`config.mk`:
```
export PLATFORM = ihp-sg13g2
export DESIGN_NAME = hls_test1_sched
export DESIGN_NICKNAME = d
export VERILOG_FILES = /design/src/rtl/hls_sched_pkg.sv /design/src/rtl/hls_test1_sched_mul.sv /design/src/rtl/hls_test1_sched.sv
export SDC_FILE = /design/constraint.sdc
export NUM_CORES = 1
export LEC_CHECK = 0
export BUFFER_PORTS_ARGS = -buffer_cell sg13g2_buf_2
export CAP_MARGIN = 0
export CORE_MARGIN = 25
export CORE_UTILIZATION = 40
export CTS_CLUSTER_SIZE = 5
export DETAILED_ROUTE_END_ITERATION = 10
export SLEW_MARGIN = 20
export SYNTH_ARGS = -nofsm -noshare
export SYNTH_HDL_FRONTEND = slang
export SYNTH_SLANG_ARGS = --single-unit
export TNS_END_PERCENT = 5
```
`constraint.sdc`:
```
create_clock -name Clk -period 9.1 [get_ports Clk]
set_input_delay 1.82 -clock Clk [delete_from_list [all_inputs] [get_ports Clk]]
set_output_delay 1.82 -clock Clk [all_outputs]
set_load 0.01 [all_outputs]
```
`src/rtl/hls_sched_pkg.sv`:
```
// Shared encodings and default widths for the resource-constrained hls_test1 controller.
package hls_sched_pkg;

    localparam int DATAWIDTH_DEF = 16;
    localparam int ZWIDTH_DEF    = 8;
    localparam int MUL_LAT_DEF   = 2;

    typedef enum logic [2:0] {
        ST_WAIT  = 3'd0,
        ST_S1    = 3'd1,
        ST_S2    = 3'd2,
        ST_S3    = 3'd3,
        ST_S4    = 3'd4,
        ST_S5    = 3'd5,
        ST_FINAL = 3'd6
    } state_t;

    typedef enum logic [1:0] {
        ALU_NOP = 2'd0,
        ALU_ADD = 2'd1,
        ALU_SUB = 2'd2,
        ALU_GT  = 2'd3
    } alu_op_t;

endpackage

```
`src/rtl/hls_test1_sched_mul.sv`:
```
// Pipelined unsigned multiplier: product truncated to DATAWIDTH bits, valid travels
// alongside the data so the controller can tell when the result has arrived.
module hls_mul_pipe #(
    parameter int DATAWIDTH = 16,
    parameter int MUL_LAT   = 2
) (
    input  logic                 clk,
    input  logic                 rst,
    input  logic                 in_valid,
    input  logic [DATAWIDTH-1:0] in_a,
    input  logic [DATAWIDTH-1:0] in_b,
    output logic                 out_valid,
    output logic [DATAWIDTH-1:0] out_p
);

    logic [DATAWIDTH-1:0] p_pipe [MUL_LAT];
    logic [MUL_LAT-1:0]   v_pipe;

    // Product/valid shift chain; reset flushes any operation in flight
    always_ff @(posedge clk) begin
        if (rst) begin
            v_pipe <= '0;
            for (int i = 0; i < MUL_LAT; i++) begin
                p_pipe[i] <= '0;
            end
        end else begin
            v_pipe[0] <= in_valid;
            p_pipe[0] <= in_a * in_b;
            for (int i = 1; i < MUL_LAT; i++) begin
                v_pipe[i] <= v_pipe[i-1];
                p_pipe[i] <= p_pipe[i-1];
            end
        end
    end

    assign out_valid = v_pipe[MUL_LAT-1];
    assign out_p     = p_pipe[MUL_LAT-1];

endmodule

```
`src/rtl/hls_test1_sched.sv`:
```
// FSMD computing z=(d>e)?d:e (low bits) and x=a*c-d with one shared ALU and one
// pipelined multiplier; Start/Done handshake matches the unscheduled hls_test1 block.
module hls_test1_sched
    import hls_sched_pkg::*;
#(
    parameter int DATAWIDTH = DATAWIDTH_DEF,
    parameter int ZWIDTH    = ZWIDTH_DEF,
    parameter int MUL_LAT   = MUL_LAT_DEF
) (
    input  logic                 Clk,
    input  logic                 Rst,
    input  logic                 Start,
    input  logic [DATAWIDTH-1:0] a,
    input  logic [DATAWIDTH-1:0] b,
    input  logic [DATAWIDTH-1:0] c,
    output logic                 Done,
    output logic [ZWIDTH-1:0]    z,
    output logic [DATAWIDTH-1:0] x
);

    state_t               state;
    logic [DATAWIDTH-1:0] ra, rb, rc, d, e, f;
    logic                 g;
    logic                 f_valid;

    alu_op_t              alu_op;
    logic [DATAWIDTH-1:0] alu_a, alu_b, alu_res;
    logic                 alu_gt;

    logic                 mul_in_valid;
    logic                 mul_out_valid;
    logic [DATAWIDTH-1:0] mul_p;

    assign mul_in_valid = (state == ST_S1);

    hls_mul_pipe #(
        .DATAWIDTH (DATAWIDTH),
        .MUL_LAT   (MUL_LAT)
    ) u_mul (
        .clk       (Clk),
        .rst       (Rst),
        .in_valid  (mul_in_valid),
        .in_a      (ra),
        .in_b      (rc),
        .out_valid (mul_out_valid),
        .out_p     (mul_p)
    );

    // ALU operand/op selection: exactly one operation per computing state
    always_comb begin
        alu_op = ALU_NOP;
        alu_a  = '0;
        alu_b  = '0;
        case (state)
            ST_S1:   begin alu_op = ALU_ADD; alu_a = ra; alu_b = rb; end
            ST_S2:   begin alu_op = ALU_ADD; alu_a = ra; alu_b = rc; end
            ST_S3:   begin alu_op = ALU_GT;  alu_a = d;  alu_b = e;  end
            ST_S5:   begin alu_op = ALU_SUB; alu_a = f;  alu_b = d;  end
            default: begin alu_op = ALU_NOP; alu_a = '0; alu_b = '0; end
        endcase
    end

    // Shared ALU; a>b is the borrow out of b-a, so a tie yields 0
    always_comb begin
        alu_res = '0;
        alu_gt  = 1'b0;
        case (alu_op)
            ALU_ADD: alu_res = alu_a + alu_b;
            ALU_SUB: alu_res = alu_a - alu_b;
            ALU_GT:  {alu_gt, alu_res} = {1'b0, alu_b} - {1'b0, alu_a};
            default: begin
                alu_res = '0;
                alu_gt  = 1'b0;
            end
        endcase
    end

    // Controller and datapath registers
    always_ff @(posedge Clk) begin
        if (Rst) begin
            state   <= ST_WAIT;
            Done    <= 1'b0;
            z       <= '0;
            x       <= '0;
            ra      <= '0;
            rb      <= '0;
            rc      <= '0;
            d       <= '0;
            e       <= '0;
            f       <= '0;
            g       <= 1'b0;
            f_valid <= 1'b0;
        end else begin
            Done <= 1'b0;
            // The product can land in any state; remember that it has arrived
            if (mul_out_valid) begin
                f       <= mul_p;
                f_valid <= 1'b1;
            end
            case (state)
                ST_WAIT: begin
                    if (Start) begin
                        ra    <= a;
                        rb    <= b;
                        rc    <= c;
                        state <= ST_S1;
                    end else begin
                        state <= ST_WAIT;
                    end
                end
                ST_S1: begin
                    d     <= alu_res;
                    state <= ST_S2;
                end
                ST_S2: begin
                    e     <= alu_res;
                    state <= ST_S3;
                end
                ST_S3: begin
                    g     <= alu_gt;
                    state <= ST_S4;
                end
                ST_S4: begin
                    z <= g ? d[ZWIDTH-1:0] : e[ZWIDTH-1:0];
                    if (mul_out_valid || f_valid) begin
                        state <= ST_S5;
                    end else begin
                        state <= ST_S4;
                    end
                end
                ST_S5: begin
                    x     <= alu_res;
                    state <= ST_FINAL;
                end
                ST_FINAL: begin
                    Done    <= 1'b1;
                    f_valid <= 1'b0;
                    state   <= ST_WAIT;
                end
                default: begin
                    state <= ST_WAIT;
                end
            endcase
        end
    end

endmodule

```
# After elaboration in Yosys (flattened, before gate mapping)
# Memory sizes are Yosys's and may differ from the RTL's. A register that Yosys moved wholly into a read port is not among the register bits.
# Index checks and enable logic that the tools add are counted.
# word_totals
regBits,112
ram_bits,32
in_bits,51
out_inout_bits,25
word_cells,48
memories,1
# classes
addsub,3
mul,1
n_eq_ne,9
n_mux,15
bitwise,2
reduce_logical,5
# memory_table
name,depth,word_bits,read_ports,rd_clocked_by_memory_dff,write_ports,line_no,rtl
u_mul.p_pipe,2,16,2,1,2,hls_test1_sched_mul.sv:16,logic [DATAWIDTH-1:0] p_pipe [MUL_LAT];
# op_table
cell,count
case mux 16 bit (3 select lines),2
case mux 16 bit (4 select lines),1
2-to-1 mux 16 bit,2
case mux 3 bit (6 select lines),1
subtractor 16 x 16 -> 17 bit,1
adder 16 bit,1
multiplier 16 x 16 -> 16 bit,1
subtractor 16 bit,1
"== test 3 bit, second input constant",3
2-to-1 mux 8 bit,1
2-to-1 mux 1 bit,7
"== test 3 x 2 -> 1 bit, second input constant",2
case mux 2 bit (3 select lines),1
"== test 2 bit, second input constant",2
OR reduction 2 bit,2
"== test 3 x 1 -> 1 bit, second input constant",1
zero test 3 bit,1
"== test 2 x 1 -> 1 bit, second input constant",1
OR 1 bit,2
AND reduction 2 bit,1
logical OR 1 bit,1

# Longest topological paths before layout
# Gate-level depths: netlist of the first run.
# logic_depth
ltp_word,5
ltp_mapped,25

# Modules after synthesis
# Synthesis of the first run repeated with hierarchy kept, for this count alone.
# hier_totals
hier_cells,2137
area_unflattened_um2,27163.0
# by_module_without_submodules
mod,n_inst,cells_per_inst,area_per_inst_um2,seq_area_each_um2
hls_test1_sched,1,1163,15818.0,6172.6
hls_mul_pipe,1,974,11345.0,1665.6

# Worst setup path after synthesis of the first run
# OpenSTA, ideal clock, no wires.
# synth_timing
path_kind,register -> register
from,register ra[4]
to,memory u_mul.p_pipe[0][15]
setup_time_ps,120
t_arrival_ps,3024
required_ps,8980
slack_ps,5956
path_stages_with_launch,21
n_path_buf,1
path_cell_list,dfrbpq_1 > buf_16 > nand2_2 > xor2_1 > xnor2_1 > xor2_1 > xnor2_1 > xnor2_1 > xnor2_1 > a221oi_1 > a21oi_1 > a21oi_2 > a221oi_1 > nor4_2 > a21oi_2 > nor4_1 > nor4_2 > a221oi_1 > a21o_1 > and3_1 > nor3_2
# synth_lines
element,line_no,rtl
"start, declared",hls_test1_sched.sv:22,"logic [DATAWIDTH-1:0] ra, rb, rc, d, e, f;"
"start signal, assigned",hls_test1_sched.sv:85,ra <= '0;
"start signal, assigned",hls_test1_sched.sv:103,ra <= a;
"end, declared",hls_test1_sched_mul.sv:16,

==> flow_summary.yaml, run 1 <==
run_status:
  status: "finished with violations"
  violations: "max-fanout violations"
power_and_ir_drop:
  comb_power_share: 0.173
  power_density_mw_per_mm2: 77.7
  p_leak_uw: 2.30
  power.net_switching_uw: 514
  power.internal_uw: 1670
  swShare: 0.235
  vdd_drop_max_mv: 4.23
  power_frac_seq: 0.471
  p_clk_frac: 0.355
  power_uw: 2190
synth:
  synth_area_leaders: "dfrbpq_1, xnor2_1, nand2_1"
  synth_cell_types: 36
  yosys_warnings: 1
  synth_cells: 2012
  seq_area_frac_synth: 0.305
  synth_area_mm2: 0.0257
  synth_area_leader_cell: "dfrbpq_1"
  ys_seq_elements: 160
  synth_area_per_cell_um2: 12.8
  synth_top_area_share: 0.305
placement:
  place.gp.congestion: 0.493
  io_buffers: 75
  dp_hpwl_um: 47600
  dpl_cell_area_mm2: 0.0267
worst_setup_path:
  crit_path_start_kind: "register"
  cp_max_fo: 8
  cp_slowest_cell: "a221oi_1"
  cp.required_ns: 9.34
  crit_family: "compound AO/OA/AOI/OAI gates"
  crit_arrival_ns: 4.11
  cp_cell_sequence: "buf_1, buf_1, or2_1, a22oi_1, nor3_2, xor2_1, nor2b_1, xnor2_1, xnor2_1, a221oi_1, a21oi_1, a21oi_2, a221oi_1, nor4_2, a21oi_2, nor4_1, nor4_2, a221oi_1, a21o_1, a21oi_1, nor3_2"
  slowest_delay_ns: 0.29
  crit_type: "reg2reg"
  cp-end-kind: "register"
  path_common_cell: "a221oi_1"
  critical_path_buf_inv_count: 2
run:
  maxCapViolations: 0
sta:
  layout_min_cycle_time_ns: 3.87
  rsz0062_at_grt: "false"
  max_freq_mhz: 259
  setup_tns_ns: 0
  finalSetupViolations: 0
  finalHoldViolCount: 0
  fanout_violations: 1
  max_slew.worst_pin.slew_ns: 0.666
  worst_clock_skew_ns: 0.0135
  hold-worst-slack_ns: 0.250
  min_period_over_period: 0.425
  slew_headroom: 0.734
  slew_violations: 0
final_layout:
  final_common_cell: "nand2_1"
  nets: 2282
  fin_area_mm2: 0.0282
  final_cell_mix: "nand2_1, xnor2_1, nor2_1"
  diodes: 0
  syn_to_final_growth_pct: 9.58
  layout-drive-gt1-share: 0.0619
clocking:
  cts_buffers: 49
  cts-resized-gates: 0
  cts_tree: "built"
  path_clk_slew_ns: 0.03
  cts_setup_buffers: 0
  cts_sinks: 160
  clk_latency_ns: 0.38
  cts_root_buf: "buf_8"
  hold_buffers: 0
  htree_levels: 5
  clk_path_buf_depth: 3
floorplan:
  rows: 66
  dieArea_mm2: 0.0921
  start_util: 0.407
  io_pins: 76
  fp.dieW_um: 303
  die_height_um: 303
  n_tap_cell: 0
  core_area_mm2: 0.0631
drt:
  antenna_left: 0
  routed_wl_um: 58900
  drt_first_pass_iters: 4
  post_drt_via_cell_ratio: 6.06
  post-route-drc-count: 0
  vias: 13500
  drtIter0Drc: 909
  wire_per_inst_um: 26.4
grt:
  gr-total-overflow: 0
  antenna_found_initial: 0
  gr-max-usage-layer: "Metal2"
  grt_max_degree: 17
  grt_pass1_wl_um: 89700
  use_metal3: 0.131
  metal2_usage: 0.205
  grt_pass1_vias: 13000
  use_metal4: 0.00147
  track_usage: 0.0825
min_path:
  hp-class: "reg2reg"
[registers in the layout, summed over array words and instances (netlist names), 2 cells and up]
| signal | flops |
|---|---|
| u_mul.p_pipe | 32 |
| d | 16 |
| e | 16 |
| f | 16 |
| ra | 16 |
| rb | 16 |
| rc | 16 |
| x | 16 |
| z | 8 |
| state | 3 |
| u_mul.v_pipe | 2 |
[Yosys cell counts, drive strengths merged]
cell    number
nor3        46
buf        194
nand4       14
and2        53
nand3b       8
a22oi       44
dfrbpq     160
nor2b       47
nand2b      42
mux2        28
nor4        11
a221oi      14
nand3       39
and3        13
o21ai      144
nand2      396
and4         1
or2         43
a21o        26
a21oi      185
xnor2      212
tiehi        1
or3          3
inv         40
xor2        60
or4          1
nor2       187
[path summary, 6_finish.rpt]
check / start / endpoint / slack (ns) / cells after the start
hold / removal: u_mul.p_pipe[0][11]$_SDFF_PP0_ / u_mul.p_pipe[1][11]$_SDFF_PP0_ / 0.25 / 1
setup / recovery: ra[2]$_SDFFE_PP0P_ / u_mul.p_pipe[0][15]$_SDFF_PP0_ / 5.23 / 21
hold reg to reg: u_mul.p_pipe[0][11]$_SDFF_PP0_ / u_mul.p_pipe[1][11]$_SDFF_PP0_ / 0.25 / 1
setup reg to reg: ra[2]$_SDFFE_PP0P_ / u_mul.p_pipe[0][15]$_SDFF_PP0_ / 5.23 / 21
[cell type report]
type	count	area [um2]
Multi-Input combinational cell	1617	15800
Sequential cell	160	7840
Timing Repair Buffer	203	1610
Inverter	40	218
Tie cell	160	1160
Fill cell	3931	35000
Clock buffer	49	1500
[per-layer routing]
layer | routed length (um) | share of wire | vias to the layer above
Metal5 | 0 | 0 | -
Metal4 | 2740 | 0.047 | 0
Metal3 | 25900 | 0.44 | 408
Metal2 | 30300 | 0.51 | 6135
Metal1 | - | - | 6957
[stage by stage]
| step | utilization | instances | worst slack (ns) |
|---|---|---|---|
| floorplan | - | 2171 | 5.96 |
| global placement | 0.422 | 2180 | 5.42 |
| detailed placement | 0.422 | 2180 | 5.28 |
| CTS | 0.446 | 2229 | 5.24 |
| global route | 0.446 | 2229 | 4.77 |
| finish | 0.446 | 2229 | 5.23 |
[worst reg2reg max path, stage delays in order, from the launching register on]
cell      delay [ns]
dfrbpq_1        0.22
buf_1           0.16
buf_1           0.19
or2_1           0.15
a22oi_1         0.09
nor3_2          0.11
xor2_1          0.17
nor2b_1         0.27
xnor2_1         0.24
xnor2_1         0.19
a221oi_1        0.29
a21oi_1         0.18
a21oi_2         0.10
a221oi_1        0.14
nor4_2          0.18
a21oi_2         0.12
nor4_1          0.21
nor4_2          0.10
a221oi_1        0.26
a21o_1          0.18
a21oi_1         0.08
nor3_2          0.08
[power by group through the flow]
stage                     clock network [uW]  logic [uW]  registers, uW
after global routing                     818         419           1030
after detailed placement                   0         373           1040
final                                    777         379           1030
after global placement                     0         367           1040
after floorplan                            0         305           1020
after CTS                                785         375           1030
[logic make-up (layout without fill, tap and decap cells)]
logic type | after synthesis | after routing | synth area share
buf+inv | 234 | 292 | 0.0788
xor+xnor | 272 | 272 | 0.154
simple gates | 904 | 904 | 0.286
compound gates | 413 | 413 | 0.156
mux | 28 | 28 | 0.0198
other cells | 1 | 160 | 0.000282
flops | 160 | 160 | 0.305
Power figures use the tool's default switching activity.
==> run 2, diff against run 1 <==
==> constraint.sdc (replaced) <==
create_clock -name Clk -period 3.4 [get_ports Clk]
set_input_delay 0.68 -clock Clk [delete_from_list [all_inputs] [get_ports Clk]]
set_output_delay 0.68 -clock Clk [all_outputs]
set_load 0.01 [all_outputs]
==> run 2 against run 1 <==
- the run still ends with max-fanout violations unresolved
- setup slack got worse by 5.1 ns
- combinational power rose to 2.9 times the previous value
- clock power rose to 2.7 times the previous value
- worst hold slack improved by 0.0040 ns
- routed wire length rose by 2.6%
- register-to-register slack got worse by 5.1 ns
- first-iteration DRC count fell by 11%
- sequential power rose to 2.7 times the previous value
- largest power group unchanged
==> flow_summary.yaml, run 2 (synthesis results as in run 1) <==
run_status:
  status: "finished with violations"
  violations: "max-fanout violations"
worst_setup_path:
  worstRegToRegCells: 30
  cp_slowest_cell: "dfrbpq_2"
  cp.required_ns: 3.64
  path_common_cell: "buf_1"
  crit_path_start_kind: "register"
  crit_type: "reg2reg"
  slowest_delay_ns: 0.20
  crit_arrival_ns: 3.54
  cp-end-kind: "register"
  cp_max_fo: 7
floorplan:
  n_tap_cell: 0
  core_area_mm2: 0.0631
  io_pins: 76
  rows: 66
  fp.dieW_um: 303
  die_height_um: 303
  start_util: 0.407
  dieArea_mm2: 0.0921
min_path:
  hp-class: "reg2reg"
  whs_path_depth: 1
power_and_ir_drop:
  vdd_drop_max_mv: 9.68
  power_density_mw_per_mm2: 201
  p_leak_uw: 2.22
  power_uw: 5950
drt:
  wire_per_inst_um: 25.5
  routed_wl_um: 60500
  post-route-drc-count: 0
  drtIter0Drc: 809
  antenna_left: 0
  drt-metal2-wl_um: 31600
  routed-wl-metal4_um: 2630
  dr_wl_metal3_um: 26100
  post_drt_via_cell_ratio: 5.91
  vias: 14000
  drt_first_pass_iters: 5
run:
  maxCapViolations: 0
clocking:
  path_clk_slew_ns: 0.03
  clk_path_buf_depth: 3
  cts_buffers: 49
  clk_latency_ns: 0.38
  cts_sinks: 160
  htree_levels: 5
  cts_tree: "built"
  cts_root_buf: "buf_8"
final_layout:
  nets: 2424
  fin_util: 0.468
  regMostFlops: "u_mul.p_pipe"
  fillCellCount: 3919
  syn_to_final_growth_pct: 14.9
  largest_reg_flops: 32
  diodes: 0
  layout-drive-gt1-share: 0.0915
  final_cell_mix: "nand2_1, buf_1, xnor2_1"
  final_common_cell: "nand2_1"
sta:
  min_period_over_period: 0.971
  finalHoldViolCount: 0
  slew_headroom: 0.687
  fanout_violations: 1
  layout_min_cycle_time_ns: 3.30
  slew_violations: 0
  rsz0062_at_grt: "true"
  worst_clock_skew_ns: 0.0140
  max_freq_mhz: 303
  max_slew.worst_pin.slew_ns: 0.785
  finalSetupViolations: 0
grt:
  grt_max_degree: 17
  antenna_found_initial: 0
  gr-total-overflow: 0
  track_usage: 0.0835
  grt_pass1_wl_um: 91300
  grt_pass1_vias: 13500
placement:
  place.gp.congestion: 0.489
  dp_hpwl_um: 48800
  io_buffers: 75
==> run 2: cell count changes in the layout (fill, tap and decap cells not counted), sizes merged <==
cell	previous run	this run
buf	252	394
==> run 2: critical path, delay by kind of cell, from the launching register on <==
kind	cells	cell delay, ns
buffers and inverters	14	1.07
DFF	1	0.20
AOI/OAI and AO/OA	7	0.99
and+or+nand+nor	9	0.93
==> run 2: where the power goes <==
part	internal (uW)	switching, uW
clock	1400	679
sequential	2690	74.0
combinational	453	652
==> run 2: metrics by stage <==
stage               instance area (um2)  hold WS (ns)  setup TNS (ns)  setup slack (ns)  std cells
global route                      29500         0.244          -0.586            -0.145       2371
detailed placement                27300         0.249         -0.0611           -0.0611       2267
global placement                  27300         0.248               0            0.0467       2267
CTS                               29000         0.251               0            0.0196       2329
floorplan                         26800         0.246               0             0.256       2171
finish                            29500         0.254               0            0.0995       2371
==> run 2: final timing paths <==
check                                         to                          start  slack [ns]
setup / recovery  u_mul.p_pipe[0][15]$_SDFF_PP0_             ra[2]$_SDFFE_PP0P_         0.1
hold / removal     u_mul.p_pipe[1][6]$_SDFF_PP0_  u_mul.p_pipe[0][6]$_SDFF_PP0_        0.25
setup reg to reg  u_mul.p_pipe[0][15]$_SDFF_PP0_             ra[2]$_SDFFE_PP0P_         0.1
hold reg to reg    u_mul.p_pipe[1][6]$_SDFF_PP0_  u_mul.p_pipe[0][6]$_SDFF_PP0_        0.25
==> run 2: repair_timing <==
| action | CTS | global route |
|---|---|---|
| endpoints found under the setup margin | 1 | 18 |
| setup buffers | 13 | 42 |
| hold buffers | 0 | 0 |
| gates resized for setup | 3 | 53 |
| pin swaps | 6 | 61 |
==> run 2: layout make-up <==
class	instances	area, um2	area share
multi-input cells	1617	15900	0.540
clock buffers	49	1500	0.0509
flip-flops and latches	160	7860	0.266
repair buffers	345	2830	0.0959
inverters	40	218	0.00737
tie cells	160	1160	0.0393
==> run 2: per-layer routing <==
| metal | up-vias | share of wire | GRT usage |
|---|---|---|---|
| Metal1 | 7251 | - | - |
| Metal2 | 6312 | 0.52 | 0.208 |
| Metal3 | 436 | 0.43 | 0.132 |
| Metal4 | 12 | 0.044 | 0.00115 |
| Metal5 | - | 0.0013 | 0 |
==> run 3, diff against run 2 <==
--- a/config.mk
+++ b/config.mk
@@ -8,9 +8,10 @@
 export BUFFER_PORTS_ARGS = -buffer_cell sg13g2_buf_2
 export CAP_MARGIN = 0
 export CORE_MARGIN = 25
-export CORE_UTILIZATION = 40
+export CORE_UTILIZATION = 57
 export CTS_CLUSTER_SIZE = 5
 export DETAILED_ROUTE_END_ITERATION = 10
+export PLACE_DENSITY = 0.79
 export SLEW_MARGIN = 20
 export SYNTH_ARGS = -nofsm -noshare
 export SYNTH_HDL_FRONTEND = slang
==> constraint.sdc (replaced) <==
create_clock -name Clk -period 3.4 [get_ports Clk]
set_input_delay 0.68 -clock Clk [delete_from_list [all_inputs] [get_ports Clk]]
set_output_delay 0.68 -clock Clk [all_outputs]
set_load 0.005 [all_outputs]
==> run 3 against run 2 <==
- the flow still finishes with violations (max-fanout violations)
- clock skew down 0.0050 ns
- combinational power barely moved
- global-route usage increased by 2.7 points
- core utilization is 20 points higher
- via count grew 2.7%
- largest power group unchanged
- highest routed layer unchanged
==> flow_summary.yaml, run 3 (synthesis results as in run 1) <==
drt:
  vias: 14400
  drtIter0Drc: 1194
  post-route-drc-count: 0
  antenna_left: 0
  routed_wl_um: 59100
  drt_first_pass_iters: 5
  post_drt_via_cell_ratio: 6.15
  wire_per_inst_um: 25.3
clocking:
  path_clk_slew_ns: 0.03
  cts_buffers: 49
  clk_path_buf_depth: 3
  cts_sinks: 160
  cts_root_buf: "buf_8"
  cts_tree: "built"
  clk_latency_ns: 0.37
  htree_levels: 5
  hold_buffers: 0
floorplan:
  start_util: 0.584
  core_area_mm2: 0.0440
  io_pins: 76
  n_tap_cell: 0
  dieArea_mm2: 0.0688
  fp.dieW_um: 262
  die_height_um: 262
  rows: 55
power_and_ir_drop:
  p_clk_frac: 0.349
  power_frac_seq: 0.469
  power.internal_uw: 4520
  swShare: 0.236
  vdd_drop_max_mv: 10.6
  power_density_mw_per_mm2: 202
  comb_power_share: 0.182
  power.net_switching_uw: 1400
  p_leak_uw: 1.07
sta:
  rsz0062_at_grt: "true"
  layout_min_cycle_time_ns: 3.28
  finalSetupViolations: 0
  slew_violations: 0
  max_slew.worst_pin.slew_ns: 0.550
  min_period_over_period: 0.966
  slew_headroom: 0.781
  finalHoldViolCount: 0
  fanout_violations: 1
  worst_clock_skew_ns: 0.00899
  finalWorstSetupSlack_ns: 0.117
  max_freq_mhz: 305
grt:
  grt_pass1_wl_um: 89600
  antenna_found_initial: 0
  gr-total-overflow: 0
  grt_max_degree: 17
  grt_pass1_vias: 13300
  track_usage: 0.110
final_layout:
  nets: 2393
  largest_reg_flops: 32
  layout-drive-gt1-share: 0.0893
  fin_util: 0.665
  diodes: 0
  final_common_cell: "nand2_1"
  regMostFlops: "u_mul.p_pipe"
  final_cell_mix: "nand2_1, xnor2_1, buf_1"
  syn_to_final_growth_pct: 13.9
run_status:
  status: "finished with violations"
  violations: "max-fanout violations"
min_path:
  hp-class: "reg2reg"
  holdCritStartpoint: "u_mul.p_pipe[0][9]$_SDFF_PP0_"
worst_setup_path:
  crit_path_start_kind: "register"
  cp.required_ns: 3.65
  crit_type: "reg2reg"
  cp-end-kind: "register"
  crit_start: "ra[4]$_SDFFE_PP0P_"
  r2r_start: "ra[4]$_SDFFE_PP0P_"
  cp_max_fo: 6
  crit_arrival_ns: 3.53
placement:
  dpl_worst_slack_ns: -0.0373
  dp_hpwl_um: 46900
  io_buffers: 75
  place.gp.congestion: 0.553
run:
  maxCapViolations: 0
## run 3: changes by cell type in the layout (fill, tap and decap cells not counted), sizes merged
cell,before,now
buf,394,363
## run 3: path summary, 6_finish.rpt
| kind | end | slack [ns] | depth (start not counted) |
|---|---|---|---|
| hold reg to reg | u_mul.p_pipe[1][9]$_SDFF_PP0_ | 0.25 | 1 |
| setup / recovery | u_mul.p_pipe[0][15]$_SDFF_PP0_ | 0.12 | 22 |
| setup reg to reg | u_mul.p_pipe[0][15]$_SDFF_PP0_ | 0.12 | 22 |
| hold / removal | u_mul.p_pipe[1][9]$_SDFF_PP0_ | 0.25 | 1 |
## run 3: final cells by class
cell class	count	area (um2)
Clock buffer	49	1500
Fill cell	2273	14700
Inverter	40	218
Multi-Input combinational cell	1617	16000
Sequential cell	160	7860
Tie cell	160	1160
Timing Repair Buffer	314	2550
## run 3: timing repair
| item | CTS | global route |
|---|---|---|
| endpoints found under the setup margin | 5 | 18 |
| pin swaps | 0 | 64 |
| gates cloned | 0 | 0 |
| gates resized for setup | 1 | 58 |
| setup buffers | 0 | 60 |
## run 3: per-stage QoR
stage	total power (uW)	area (um2)	hold WS, ns	std cells	setup TNS (ns)
final	5920	29300	0.252	2340	0
after global routing	6120	29300	0.252	2340	-0.419
after CTS	5850	28500	0.244	2280	0
after detailed placement	3790	27000	0.248	2231	-0.131
after global placement	3760	27000	0.249	2231	0
after floorplan	3550	26800	0.246	2171	0
## run 3: power by group through the flow
stage / clock network (uW) / logic [uW] / registers, uW
floorplan: 0 / 817 / 2730
finish: 2070 / 1070 / 2780
CTS: 2080 / 1000 / 2770
global placement: 0 / 968 / 2790
global route: 2170 / 1170 / 2780
detailed placement: 0 / 994 / 2790
## run 3: routing by layer
| metal | routed length (um) | global-route usage | vias to the layer above |
|---|---|---|---|
| Metal5 | 480 | 0.00170 | - |
| Metal4 | 5110 | 0.00438 | 34 |
| Metal3 | 24500 | 0.167 | 747 |
| Metal2 | 29100 | 0.280 | 6435 |
| Metal1 | - | - | 7175 |
## run 3: worst max-delay path: stages, from the launching register on
cell	delay, ns
dfrbpq_2	0.22
buf_1	0.12
nand2_1	0.11
xor2_1	0.12
xnor2_1	0.13
buf_1	0.09
a21oi_2	0.08
xor2_1	0.18
xnor2_1	0.16
xnor2_1	0.12
a221oi_1	0.18
buf_2	0.13
a21oi_1	0.08
a21oi_1	0.12
nand3_1	0.11
a22oi_1	0.22
a21oi_2	0.17
nor4_2	0.20
nor4_2	0.09
a221oi_1	0.19
a21o_1	0.17
a21oi_1	0.08
nor3_2	0.08
